`src/rtl/baton_beat_scheduler_if.sv`:
```
// Interface bundle between the baton tracker side and the beat scheduler.
// The master drives the control/tracker inputs; the slave (scheduler) drives the beat outputs.
interface baton_beat_scheduler_if #(
    parameter int CNT_W = 26,
    parameter int IDX_W = 3
);
    logic             enable_in;
    logic             frame_valid_in;
    logic             beat_in;
    logic             measure_out;
    logic             beat_strobe_out;
    logic             bar_strobe_out;
    logic [IDX_W-1:0] beat_idx_out;
    logic [CNT_W-1:0] period_out;
    logic             period_valid_out;
    logic             lost_out;
    logic [1:0]       state_out;

    modport master (
        output enable_in, frame_valid_in, beat_in,
        input  measure_out, beat_strobe_out, bar_strobe_out, beat_idx_out,
               period_out, period_valid_out, lost_out, state_out
    );

    modport slave (
        input  enable_in, frame_valid_in, beat_in,
        output measure_out, beat_strobe_out, bar_strobe_out, beat_idx_out,
               period_out, period_valid_out, lost_out, state_out
    );
endinterface

```
`src/rtl/baton_beat_scheduler.sv`:
```
// Turns debounced baton direction-change pulses into a conducted beat: bar position,
// averaged beat period and a lost-beat timeout, plus the tracker's measure strobe.
module baton_beat_scheduler #(
    parameter int CNT_W         = 26,
    parameter int MIN_GAP       = 6_000_000,
    parameter int TIMEOUT_CYC   = 60_000_000,
    parameter int BEATS_PER_BAR = 4,
    parameter int IDX_W         = 3
) (
    input  logic                  clk_camera_in,
    input  logic                  rst_n_in,
    baton_beat_scheduler_if.slave bus
);

    typedef enum logic [1:0] {
        S_IDLE  = 2'd0,
        S_ARM   = 2'd1,
        S_TRACK = 2'd2,
        S_LOST  = 2'd3
    } state_e;

    localparam logic [CNT_W-1:0] MIN_GAP_C  = CNT_W'(MIN_GAP);
    localparam logic [CNT_W-1:0] TIMEOUT_LC = CNT_W'(TIMEOUT_CYC - 1);
    localparam logic [CNT_W-1:0] CNT_MAX    = '1;
    localparam logic [IDX_W-1:0] IDX_LAST   = IDX_W'(BEATS_PER_BAR - 1);

    state_e           state_q, state_d;
    logic [CNT_W-1:0] cnt_q, cnt_d;
    logic [CNT_W-1:0] period_q, period_d;
    logic [IDX_W-1:0] idx_q, idx_d;
    logic             first_q, first_d;
    logic             pv_q, pv_d;
    logic             measure_q, measure_d;
    logic             beat_q, beat_d;
    logic             bar_q, bar_d;
    logic             accept;
    logic [CNT_W:0]   period_sum;

    // One extra bit keeps the running average free of overflow.
    assign period_sum = {1'b0, period_q} + {1'b0, cnt_q};

    assign accept = bus.beat_in &&
                    ((state_q == S_ARM) || (state_q == S_LOST) ||
                     ((state_q == S_TRACK) && (cnt_q >= MIN_GAP_C)));

    always_comb begin
        // NOTE: every signal gets a default before any branch so no latch is inferred.
        state_d   = state_q;
        cnt_d     = cnt_q;
        period_d  = period_q;
        idx_d     = idx_q;
        first_d   = first_q;
        pv_d      = pv_q;
        beat_d    = 1'b0;
        bar_d     = 1'b0;
        measure_d = bus.frame_valid_in && (state_q != S_IDLE);

        if (!bus.enable_in) begin
            state_d = S_IDLE;
            cnt_d   = '0;
            idx_d   = '0;
        end else begin
            unique case (state_q)
                S_IDLE: state_d = S_ARM;
                S_ARM, S_LOST: begin
                    if (accept) begin
                        state_d = S_TRACK;
                        cnt_d   = '0;
                        idx_d   = '0;
                        beat_d  = 1'b1;
                        bar_d   = 1'b1;
                        first_d = 1'b1;
                    end
                end
                S_TRACK: begin
                    if (accept) begin
                        cnt_d    = '0;
                        beat_d   = 1'b1;
                        pv_d     = 1'b1;
                        first_d  = 1'b0;
                        period_d = first_q ? cnt_q : period_sum[CNT_W:1];
                        if (idx_q == IDX_LAST) begin
                            idx_d = '0;
                            bar_d = 1'b1;
                        end else begin
                            idx_d = idx_q + 1'b1;
                        end
                    end else if (cnt_q == TIMEOUT_LC) begin
                        // A beat on the timeout cycle takes the branch above instead.
                        state_d = S_LOST;
                        cnt_d   = '0;
                    end else if (cnt_q != CNT_MAX) begin
                        cnt_d = cnt_q + 1'b1;
                    end
                end
                default: state_d = S_IDLE;
            endcase
        end
    end

    // NOTE: state flops use non-blocking assignments and an async active-low reset.
    always_ff @(posedge clk_camera_in or negedge rst_n_in) begin
        if (!rst_n_in) begin
            state_q   <= S_IDLE;
            cnt_q     <= '0;
            period_q  <= '0;
            idx_q     <= '0;
            first_q   <= 1'b1;
            pv_q      <= 1'b0;
            measure_q <= 1'b0;
            beat_q    <= 1'b0;
            bar_q     <= 1'b0;
        end else begin
            state_q   <= state_d;
            cnt_q     <= cnt_d;
            period_q  <= period_d;
            idx_q     <= idx_d;
            first_q   <= first_d;
            pv_q      <= pv_d;
            measure_q <= measure_d;
            beat_q    <= beat_d;
            bar_q     <= bar_d;
        end
    end

    assign bus.measure_out      = measure_q;
    assign bus.beat_strobe_out  = beat_q;
    assign bus.bar_strobe_out   = bar_q;
    assign bus.beat_idx_out     = idx_q;
    assign bus.period_out       = period_q;
    assign bus.period_valid_out = pv_q;
    assign bus.lost_out         = (state_q == S_LOST);
    assign bus.state_out        = state_q;

endmodule

```
`src/flat_wrapper.sv`:
```
// flat-port wrapper written by rule: the top's interface ports become plain ports
module baton_beat_scheduler_flat 
#(
    parameter int CNT_W         = 26,
    parameter int MIN_GAP       = 6_000_000,
    parameter int TIMEOUT_CYC   = 60_000_000,
    parameter int BEATS_PER_BAR = 4,
    parameter int IDX_W         = 3
)
  (clk_camera_in, rst_n_in, bus_enable_in, bus_frame_valid_in, bus_beat_in, bus_measure_out, bus_beat_strobe_out, bus_bar_strobe_out, bus_beat_idx_out, bus_period_out, bus_period_valid_out, bus_lost_out, bus_state_out);
  baton_beat_scheduler_if #(.CNT_W(CNT_W), .IDX_W(IDX_W)) bus_i ();
  input  logic clk_camera_in;
  input  logic rst_n_in;
  input wire logic [$bits(bus_i.enable_in)-1:0] bus_enable_in;
  input wire logic [$bits(bus_i.frame_valid_in)-1:0] bus_frame_valid_in;
  input wire logic [$bits(bus_i.beat_in)-1:0] bus_beat_in;
  output wire logic [$bits(bus_i.measure_out)-1:0] bus_measure_out;
  output wire logic [$bits(bus_i.beat_strobe_out)-1:0] bus_beat_strobe_out;
  output wire logic [$bits(bus_i.bar_strobe_out)-1:0] bus_bar_strobe_out;
  output wire logic [$bits(bus_i.beat_idx_out)-1:0] bus_beat_idx_out;
  output wire logic [$bits(bus_i.period_out)-1:0] bus_period_out;
  output wire logic [$bits(bus_i.period_valid_out)-1:0] bus_period_valid_out;
  output wire logic [$bits(bus_i.lost_out)-1:0] bus_lost_out;
  output wire logic [$bits(bus_i.state_out)-1:0] bus_state_out;
  assign bus_i.enable_in = bus_enable_in;
  assign bus_i.frame_valid_in = bus_frame_valid_in;
  assign bus_i.beat_in = bus_beat_in;
  assign bus_measure_out = bus_i.measure_out;
  assign bus_beat_strobe_out = bus_i.beat_strobe_out;
  assign bus_bar_strobe_out = bus_i.bar_strobe_out;
  assign bus_beat_idx_out = bus_i.beat_idx_out;
  assign bus_period_out = bus_i.period_out;
  assign bus_period_valid_out = bus_i.period_valid_out;
  assign bus_lost_out = bus_i.lost_out;
  assign bus_state_out = bus_i.state_out;
  baton_beat_scheduler #(.CNT_W(CNT_W), .MIN_GAP(MIN_GAP), .TIMEOUT_CYC(TIMEOUT_CYC), .BEATS_PER_BAR(BEATS_PER_BAR), .IDX_W(IDX_W)) u_core (.clk_camera_in(clk_camera_in), .rst_n_in(rst_n_in), .bus(bus_i));
endmodule
```
`config.mk`:
```
export PLATFORM = asap7
export DESIGN_NAME = baton_beat_scheduler_flat
export DESIGN_NICKNAME = d
export VERILOG_FILES = /design/src/rtl/baton_beat_scheduler_if.sv /design/src/rtl/baton_beat_scheduler.sv /design/src/flat_wrapper.sv
export SDC_FILE = /design/constraint.sdc
export NUM_CORES = 1
export LEC_CHECK = 0
export BUFFER_PORTS_ARGS = -buffer_cell BUFx2_ASAP7_75t_R
export CAP_MARGIN = 40
export CORE_MARGIN = 3
export CORE_UTILIZATION = 50
export CORNER = WC
export DETAILED_ROUTE_END_ITERATION = 10
export HOLD_SLACK_MARGIN = 8.0
export PLACE_DENSITY = 0.7
export REMOVE_ABC_BUFFERS = 1
export SLEW_MARGIN = 20
export SYNTH_ARGS = -nofsm -noshare
export SYNTH_HDL_FRONTEND = slang
export SYNTH_SLANG_ARGS = --single-unit
```
`constraint.sdc`:
```
# times in ps, capacitances in fF
create_clock -name clk_camera_in -period 695 [get_ports clk_camera_in]
set_input_delay 139 -clock clk_camera_in [delete_from_list [all_inputs] [get_ports clk_camera_in]]
set_output_delay 139 -clock clk_camera_in [all_outputs]
set_load 1 [all_outputs]
```
==> results of run 1 <==
logic make-up (layout without fill, tap and decap cells):
logic type	count (synthesis)	after routing	synth area share (%)
buffers and inverters	107	143	8.220
other	1	62	0.05682
xor gates and xnor gates	51	51	10.64
DFF	62	62	30.53
and+or+nand+nor	181	181	21.88
adders and majority gates	23	23	4.015
AOI/OAI and AO/OA	171	171	24.66
synthesized netlist by cell type, types with 3 or more instances:
cell type,number
OA21x2_ASAP7_75t_R,49
OR3x1_ASAP7_75t_R,17
XNOR2x2_ASAP7_75t_R,26
AO21x1_ASAP7_75t_R,52
OR4x1_ASAP7_75t_R,15
BUFx6f_ASAP7_75t_R,4
AND3x1_ASAP7_75t_R,15
NAND2x1_ASAP7_75t_R,36
NOR2x1_ASAP7_75t_R,18
BUFx3_ASAP7_75t_R,4
AND2x2_ASAP7_75t_R,12
OR4x2_ASAP7_75t_R,4
XOR2x2_ASAP7_75t_R,24
OR2x2_ASAP7_75t_R,43
OR5x1_ASAP7_75t_R,4
BUFx2_ASAP7_75t_R,36
OAI21x1_ASAP7_75t_R,26
DFFASRHQNx1_ASAP7_75t_R,62
INVx1_ASAP7_75t_R,62
AND4x1_ASAP7_75t_R,7
MAJx2_ASAP7_75t_R,22
OAI22x1_ASAP7_75t_R,3
AOI221x1_ASAP7_75t_R,6
OA211x2_ASAP7_75t_R,13
AOI21x1_ASAP7_75t_R,8
through the flow:
stage / setup slack [ps] / instances
after global routing: 20.79 / 783
after global placement: 53.66 / 767
after detailed placement: 43.76 / 767
after floorplan: -39.83 / 613
after CTS: 39.77 / 781
final: 41.60 / 783
critical path: cells and delay by family (launching register included):
| kind | cells | cell delay (ps) |
|---|---|---|
| XOR/XNOR | 1 | 43 |
| flip-flops | 1 | 132 |
| adder cells (fa/ha/maj) | 2 | 110 |
| AND/OR/NAND/NOR | 1 | 53 |
| AO/OA/AOI/OAI | 5 | 230 |
| buffers and inverters | 1 | 54 |
state kept, by name, summed over array words and instances, names as in the netlist:
| name | cells |
|---|---|
| u_core.bus.bar_strobe_out | 1 |
| u_core.bus.beat_idx_out | 3 |
| u_core.bus.beat_strobe_out | 1 |
| u_core.bus.measure_out | 1 |
| u_core.bus.period_out | 26 |
| u_core.bus.period_valid_out | 1 |
| u_core.bus.state_out | 2 |
| u_core.cnt_q | 26 |
| u_core.first_q | 1 |
worst paths after layout:
path | to | slack (ps)
setup / recovery | u_core.bus.period_out[23]$_DFFE_PN0P_ | 42
hold / removal | u_core.bus.measure_out$_DFF_PN0_ | 72
setup reg to reg | u_core.bus.period_out[23]$_DFFE_PN0P_ | 42
hold reg to reg | u_core.bus.period_valid_out$_DFFE_PN0P_ | 101
max in group asynchronous | u_core.bus.period_out[17]$_DFFE_PN0P_ | 460
min in group asynchronous | u_core.bus.period_out[24]$_DFFE_PN0P_ | 77
where the power goes:
group / total, W / internal [W] / switching, W
registers: 0.0000968 / 0.0000772 / 0.0000194
clock network: 0.0000570 / 0.0000283 / 0.0000286
logic: 0.000135 / 0.0000700 / 0.0000646
total: 0.000289 / 0.000176 / 0.000113
per-layer routing:
metal	up-vias	GRT usage [%]
M7	-	0
M6	0	0
M5	0	0.9564
M4	35	2.187
M3	273	12.73
M2	3213	13.03
M1	2149	-
layout make-up:
class	count	area share, %
clock inverter	1	0.08560
clock buffer	13	1.661
tap	90	3.082
sequential	62	27.60
timing repair buffer	66	5.821
tie	62	3.184
multi-input combinational	426	55.32
inverter	63	3.253
==> results_tabular.tex, run 1 <==
\begin{tabular}{lr}
\hline
Metric & Value \\
\hline
\multicolumn{2}{l}{\textbf{Clocking}} \\
\quad Clock tree from TritonCTS & done \\
\quad Clock H-tree levels & 3 \\
\quad Number of buffers on the longest clock path & 2 \\
\quad Setup fix buffers added after clock tree synthesis & 0 \\
\quad Clk slew on worst S/H paths & 31 ps \\
\quad Total CTS buffers & 9 \\
\quad Post-CTS sizing & 0 \\
\quad Sink count of the clock tree & 62 \\
\quad Root buffer cell & BUFx4\_ASAP7\_75t\_R \\
\quad Post-cts hold buffer count & 0 \\
\quad Insertion delay of the later-clocked pin in the worst-skew pair & 92 ps \\
\multicolumn{2}{l}{\textbf{Floorplan}} \\
\quad I/O Pins & 41 \\
\quad Die area & 338.9 µm² \\
\quad Starting density of the core & 51.24\% \\
\quad Floorplan die width & 18.41 µm \\
\quad Vertical die dimension & between 15 and 20 µm \\
\quad Core region area & 150.2 µm² \\
\quad FP Rows & 45 \\
\multicolumn{2}{l}{\textbf{Place}} \\
\quad Post-Place Cell Area & 83.41 µm² \\
\quad Estimated wirelength of the detail-placed design & 1.261 mm \\
\quad Routability cong. & around 0.57 \\
\quad Port bufs & 40 \\
\multicolumn{2}{l}{\textbf{Logic synthesis}} \\
\quad Cell type with the largest total area after synthesis & DFFASRHQNx1\_ASAP7\_75t\_R \\
\quad Flip-flop and latch count after synthesis & 62 \\
\quad Post-synth design cell area & 76.98 µm² \\
\quad Top-area cell type share of the netlist area & around 31\% \\
\quad Post-synthesis cell count & 596 \\
\quad FFs w/ async S/R, synth & 100.0\% \\
\quad Warnings, synthesis & 1 \\
\quad Sequential fraction of the synthesis area & 30.53\% \\
\quad Top flip-flop cell by instance count after synthesis & DFFASRHQNx1\_ASAP7\_75t\_R \\
\quad Count of different cell masters after synthesis & 45 \\
\quad Synthesized area per cell & 0.1292 µm² \\
\quad Ranking of synthesized cells by area & DFFASRHQNx1\_ASAP7\_75t\_R, OA21x2\_ASAP7\_75t\_R, AO21x1\_ASAP7\_75t\_R, XNOR2x2\_ASAP7\_75t\_R, XOR2x2\_ASAP7\_75t\_R \\
\multicolumn{2}{l}{\textbf{Critical path}} \\
\quad Worst path most repeated cell & OA21x2\_ASAP7\_75t\_R \\
\quad Crit path capture type & flop \\
\quad Crit start category & flop \\
\quad Type of the setup path with the least slack & reg2reg \\
\quad Maximum single-stage delay on the critical path & about 130 ps \\
\quad Source of the critical timing path & u\_core.cnt\_q[1]\$\_DFFE\_PN0P\_ \\
\quad Worst reg2reg path depth & 10 \\
\quad Chain of cells forming the critical path & INVx1, FAx1, MAJx2, OA221x2, OR3x1, OA21x2, OA211x2, OA21x2, XNOR2x2, AO21x1 \\
\quad Critical path data arrival time & 716 ps \\
\quad Data required time at the worst endpoint & 757 ps \\
\quad Source of the worst register-to-register timing path & u\_core.cnt\_q[1]\$\_DFFE\_PN0P\_ \\
\quad Worst path slowest cell & DFFASRHQNx1\_ASAP7\_75t\_R \\
\quad Largest fanout of any net on the critical path & 7 \\
\multicolumn{2}{l}{\textbf{Power and ir drop}} \\
\quad Maximum ir drop on the vdd rail & 1.032 mV \\
\quad Static Leakage & roughly 970 nW \\
\quad Power density relative to cell area & 3395 nW/µm² \\
\quad Total Power & between 0.0002 and 0.0003 W \\
\multicolumn{2}{l}{\textbf{Route}} \\
\quad Total Routed Length & 1.670 mm \\
\quad M4 routed wirelength & 155 µm \\
\quad Highest metal used & M5 \\
\quad WL/cell & about 2.1 µm \\
\quad Count of unresolved DRC violations after routing & 0 \\
\quad Post-DRT Antenna Nets & 0 \\
\quad Violation count after the first detailed-routing iteration & roughly 140 \\
\quad Via count normalized by instance count & 7.241 \\
\quad M2 wire length & 627 µm \\
\quad Number of optimization iterations in the first detailed-route pass & 4 \\
\quad Detailed-route via count & 5,670 \\
\quad Sum of M3 wire segment lengths after detailed routing & 864 µm \\
\multicolumn{2}{l}{\textbf{Global routing}} \\
\quad First-pass GRT wire length & 2.679 mm \\
\quad Largest net degree at the start of global routing & 47 \\
\quad Number of global-route vias before repair & about 5,200 \\
\quad Overflow left after global routing & 0 \\
\quad Total GRT Usage & 6.000\% \\
\multicolumn{2}{l}{\textbf{Layout}} \\
\quad Multi-input gate area & 47.11 µm² \\
\quad Layout cell share with drive strength beyond 1 & 41.70\% \\
\quad Net count, final & 696 \\
\quad Design area & 85.16 µm² \\
\quad Finished Core Util & 56.68\% \\
\quad \# fillers & 776 \\
\quad Signed area change from the synthesized netlist to the final layout & 10.63\% \\
\quad Sequential cell area & approximately 24 µm² \\
\quad Most used cells in the layout excluding fill and tap cells & BUFx2\_ASAP7\_75t\_R, INVx1\_ASAP7\_75t\_R, DFFASRHQNx1\_ASAP7\_75t\_R, TIEHIx1\_ASAP7\_75t\_R, AO21x1\_ASAP7\_75t\_R \\
\quad Most frequent standard cell in the layout excluding fill and tap cells & BUFx2\_ASAP7\_75t\_R \\
\quad Count of antenna diodes in the layout & 0 \\
\multicolumn{2}{l}{\textbf{STA}} \\
\quad Final hold violations & 0 \\
\quad Worst slew pin tran & 248.2 ps \\
\quad Setup TNS & 0 ps \\
\quad Final number of setup-violating endpoints & 0 \\
\quad Post-Route Skew & 6.462 ps \\
\quad Maximum achievable frequency & 1530 MHz \\
\quad RSZ-0062 raised after global routing & no \\
\quad Fin crit period & $\sim$650 ps \\
\quad Worst hold margin & about 72 ps \\
\quad Count of final max-slew check failures & 0 \\
\quad Headroom to the max-slew limit & 22.45\% \\
\quad Period Utilization, post-route & 94.01\% \\
\multicolumn{2}{l}{\textbf{Min path}} \\
\quad Min-delay src & bus\_frame\_valid\_in \\
\quad Hold Path Cell Cnt & 2 \\
\quad Class of the most critical hold timing path & in2reg \\
\multicolumn{2}{l}{\textbf{Flow run}} \\
\quad Number of maximum-capacitance violations & 0 \\
\multicolumn{2}{l}{\textbf{Status}} \\
\quad Run status & finished, final reports clean \\
\hline
\end{tabular}
(Power assumes the default switching activity.)
==> inputs of run 2 (changes only) <==
--- a/config.mk
+++ b/config.mk
@@ -5,14 +5,15 @@
 export SDC_FILE = /design/constraint.sdc
 export NUM_CORES = 1
 export LEC_CHECK = 0
+export ABC_AREA = 1
 export BUFFER_PORTS_ARGS = -buffer_cell BUFx2_ASAP7_75t_R
 export CAP_MARGIN = 40
 export CORE_MARGIN = 3
-export CORE_UTILIZATION = 50
+export CORE_UTILIZATION = 55
 export CORNER = WC
 export DETAILED_ROUTE_END_ITERATION = 10
 export HOLD_SLACK_MARGIN = 8.0
-export PLACE_DENSITY = 0.7
+export PLACE_DENSITY = 0.75
 export REMOVE_ABC_BUFFERS = 1
 export SLEW_MARGIN = 20
 export SYNTH_ARGS = -nofsm -noshare
==> results_tabular.tex, run 2 <==
\begin{tabular}{lr}
\hline
Metric & Value \\
\hline
\multicolumn{2}{l}{\textbf{Status}} \\
\quad Run status & finished, final reports clean \\
\multicolumn{2}{l}{\textbf{Floorplan}} \\
\quad FP Rows & 47 \\
\quad I/O Pins & $\sim$40 \\
\quad Vertical die dimension & 18.94 µm \\
\quad Core region area & 163.8 µm² \\
\quad Floorplan die width & 18.94 µm \\
\quad Starting density of the core & 56.25\% \\
\quad Die area & about 360 µm² \\
\multicolumn{2}{l}{\textbf{Logic synthesis}} \\
\quad Cell type with the largest total area after synthesis & DFFASRHQNx1\_ASAP7\_75t\_R \\
\quad Flip-flop and latch count after synthesis & between 60 and 70 \\
\quad FFs w/ async S/R, synth & 100.0\% \\
\quad Count of different cell masters after synthesis & 38 \\
\quad Ranking of synthesized cells by instance count & OAI21x1\_ASAP7\_75t\_R, NAND2x1\_ASAP7\_75t\_R, INVx1\_ASAP7\_75t\_R, NOR2x1\_ASAP7\_75t\_R, DFFASRHQNx1\_ASAP7\_75t\_R \\
\quad Post-synth design cell area & approximately 92 µm² \\
\quad Warnings, synthesis & 1 \\
\quad Synthesized area per cell & 0.1206 µm² \\
\quad Main combinational cell family by area after synthesis & simple AND/OR/NAND/NOR gates \\
\quad Simple-gate area share of the yosys netlist & 28.55\% \\
\quad Top-area cell type share of the netlist area & 25.51\% \\
\quad Sequential fraction of the synthesis area & 25.51\% \\
\quad Synthesized-area fraction occupied by xor and xnor cells & under 10\% \\
\quad Top flip-flop cell by instance count after synthesis & DFFASRHQNx1\_ASAP7\_75t\_R \\
\quad Synthesized-area fraction occupied by adder cells & 0.9337\% \\
\quad Post-synthesis cell count & 764 \\
\quad Library cell with the highest instance count after synthesis & OAI21x1\_ASAP7\_75t\_R \\
\quad Compound-cell area share of the yosys netlist & 26.00\% \\
\quad Ranking of synthesized cells by area & DFFASRHQNx1\_ASAP7\_75t\_R, OAI21x1\_ASAP7\_75t\_R, NAND2x1\_ASAP7\_75t\_R, NOR2x1\_ASAP7\_75t\_R, XOR2x2\_ASAP7\_75t\_R \\
\multicolumn{2}{l}{\textbf{Layout}} \\
\quad Layout cell share with drive strength beyond 1 & 25.12\% \\
\quad Signed area change from the synthesized netlist to the final layout & 8.292\% \\
\quad Most used cells in the layout excluding fill and tap cells & OAI21x1\_ASAP7\_75t\_R, NAND2x1\_ASAP7\_75t\_R, INVx1\_ASAP7\_75t\_R \\
\quad Most frequent standard cell in the layout excluding fill and tap cells & OAI21x1\_ASAP7\_75t\_R \\
\quad Net count, final & 865 \\
\quad Count of antenna diodes in the layout & 0 \\
\quad Cell Count, Final, Fillers Out & 958 \\
\multicolumn{2}{l}{\textbf{Route}} \\
\quad Number of optimization iterations in the first detailed-route pass & 4 \\
\quad Via count normalized by instance count & $\sim$7 \\
\quad Count of unresolved DRC violations after routing & 0 \\
\quad Detailed-route via count & 6,750 \\
\quad Total Routed Length & roughly 2.0 mm \\
\quad Violation count after the first detailed-routing iteration & 102 \\
\quad WL/cell & 2.109 µm \\
\quad Post-DRT Antenna Nets & 0 \\
\multicolumn{2}{l}{\textbf{Global routing}} \\
\quad First-pass GRT wire length & 3.177 mm \\
\quad Largest net degree at the start of global routing & 46 \\
\quad Overflow left after global routing & 0 \\
\quad Number of global-route vias before repair & 6,223 \\
\quad Total GRT Usage & 6.766\% \\
\multicolumn{2}{l}{\textbf{STA}} \\
\quad Worst hold margin & 63.95 ps \\
\quad Maximum achievable frequency & 1589 MHz \\
\quad Worst slew pin tran & about 220 ps \\
\quad Count of final max-slew check failures & 0 \\
\quad RSZ-0062 raised after global routing & no \\
\quad Final hold violations & 0 \\
\quad Final number of setup-violating endpoints & 0 \\
\quad Headroom to the max-slew limit & between 30\% and 40\% \\
\quad Post-Route Skew & 6.446 ps \\
\quad Period Utilization, post-route & around nine tenths \\
\quad Fin crit period & 629.2 ps \\
\multicolumn{2}{l}{\textbf{Place}} \\
\quad Estimated wirelength of the detail-placed design & 1.638 mm \\
\quad Port bufs & 40 \\
\quad Routability cong. & 0.5916 \\
\quad Placed insts & 942 \\
\multicolumn{2}{l}{\textbf{Clocking}} \\
\quad Insertion delay of the later-clocked pin in the worst-skew pair & between 90 and 100 ps \\
\quad Clk slew on worst S/H paths & around 36 ps \\
\quad Post-cts hold buffer count & 0 \\
\quad Number of buffers on the longest clock path & 2 \\
\quad Total CTS buffers & 9 \\
\quad Setup fix buffers added after clock tree synthesis & 0 \\
\quad Clock tree from TritonCTS & done \\
\quad Clock H-tree levels & 3 \\
\quad Root buffer cell & BUFx4\_ASAP7\_75t\_R \\
\quad Sink count of the clock tree & 62 \\
\quad Post-CTS sizing & 0 \\
\multicolumn{2}{l}{\textbf{Critical path}} \\
\quad Largest fanout of any net on the critical path & 16 \\
\quad Type of the setup path with the least slack & reg2reg \\
\quad Critical path data arrival time & 688 ps \\
\quad Reg-to-reg endpoint & u\_core.cnt\_q[13]\$\_DFFE\_PN0P\_ \\
\quad Data required time at the worst endpoint & roughly 750 ps \\
\quad Worst reg2reg path depth & 10 \\
\quad Reg2reg setup slack & 66 ps \\
\quad Crit start category & flop \\
\quad Crit path capture type & flop \\
\quad Source of the worst register-to-register timing path & u\_core.cnt\_q[10]\$\_DFFE\_PN0P\_ \\
\multicolumn{2}{l}{\textbf{Min path}} \\
\quad Hold Path Cell Cnt & 2 \\
\quad Min-delay src & bus\_frame\_valid\_in \\
\quad Class of the most critical hold timing path & in2reg \\
\quad End point of the worst hold path & u\_core.bus.measure\_out\$\_DFF\_PN0\_ \\
\multicolumn{2}{l}{\textbf{Power and ir drop}} \\
\quad Power density relative to cell area & 4165 nW/µm² \\
\quad Maximum ir drop on the vdd rail & 1.408 mV \\
\quad Static Leakage & 1145 nW \\
\quad Total Power & 0.0004156 W \\
\multicolumn{2}{l}{\textbf{Flow run}} \\
\quad Number of maximum-capacitance violations & 0 \\
\hline
\end{tabular}
-- run 2: cell types whose count changed after synthesis, sizes merged, moves of 11 or more --
cell,before,now
OAI21,26,106
MAJ,22,5
NOR2,18,92
XOR2,25,36
AND2,12,43
AO21,53,38
OA211,13,0
OR4,19,3
OA21,49,15
INV,63,109
OR2,46,2
NAND2,37,104
AOI21,8,45
-- run 2: worst max path at each step --
stage,from,endpoint,slack [ps]
global route,u_core.cnt_q[10]$_DFFE_PN0P_,u_core.cnt_q[18]$_DFFE_PN0P_,45
detailed placement,u_core.cnt_q[10]$_DFFE_PN0P_,u_core.cnt_q[18]$_DFFE_PN0P_,77
finish,u_core.cnt_q[10]$_DFFE_PN0P_,u_core.cnt_q[13]$_DFFE_PN0P_,66
floorplan,u_core.cnt_q[19]$_DFFE_PN0P_,u_core.bus.period_out[17]$_DFFE_PN0P_,-34
global placement,u_core.cnt_q[10]$_DFFE_PN0P_,u_core.cnt_q[19]$_DFFE_PN0P_,91
CTS,u_core.cnt_q[10]$_DFFE_PN0P_,u_core.cnt_q[18]$_DFFE_PN0P_,71
-- run 2: logic make-up after synthesis --
logic type / count (synthesis)
AOI/OAI and AO/OA: 213
xor gates and xnor gates: 55
adders and majority gates: 6
and+or+nand+nor: 283
buffers and inverters: 144
other: 1
DFF: 62
-- run 2: final cells by class --
class	count	area [µm²]
Tie cell	62	2.712
Timing Repair Buffer	58	4.272
Tap cell	94	2.741
Sequential cell	62	23.50
Clock inverter	6	0.5395
Multi-Input combinational cell	557	59.94
Fill cell	928	64.01
Clock buffer	10	1.123
Inverter	109	4.943
-- run 2: power breakdown --
part	internal, W	switching (W)
Clock	0.0000267	0.0000361
Combinational	0.000103	0.000135
Sequential	0.0000889	0.0000242
Total	0.000219	0.000195
-- run 2: worst max-delay path, stage by stage (launching register included) --
cell	delay (ps)
DFFASRHQNx1_ASAP7_75t_R	129
INVx2_ASAP7_75t_R	48
NAND2x1_ASAP7_75t_R	33
OAI21x1_ASAP7_75t_R	19
NAND2x1_ASAP7_75t_R	22
AOI21x1_ASAP7_75t_R	17
OAI21x1_ASAP7_75t_R	105
NAND2x2_ASAP7_75t_R	56
INVx2_ASAP7_75t_R	92
OAI21x1_ASAP7_75t_R	46
OAI21x1_ASAP7_75t_R	18
-- run 2: per-layer routing --
layer	GRT usage, %	routed length, µm	vias up
M7	0	0	-
M6	0	0	0
M5	1.912	61	0
M4	1.835	226	53
M3	14.44	1037	389
M2	14.40	694	3750
M1	-	-	2558
-- run 2: through the flow --
step | area (µm²) | TNS (ps) | setup slack, ps | utilization (%)
after floorplan | 91.10 | -351.1 | -33.64 | -
after detailed placement | 98.11 | 0 | 77.34 | 59.90
after CTS | 99.77 | 0 | 70.91 | 60.92
after global placement | 98.11 | 0 | 90.66 | 59.90
after global routing | 99.77 | 0 | 44.91 | 60.92
final | 99.77 | 0 | 65.83 | 60.92
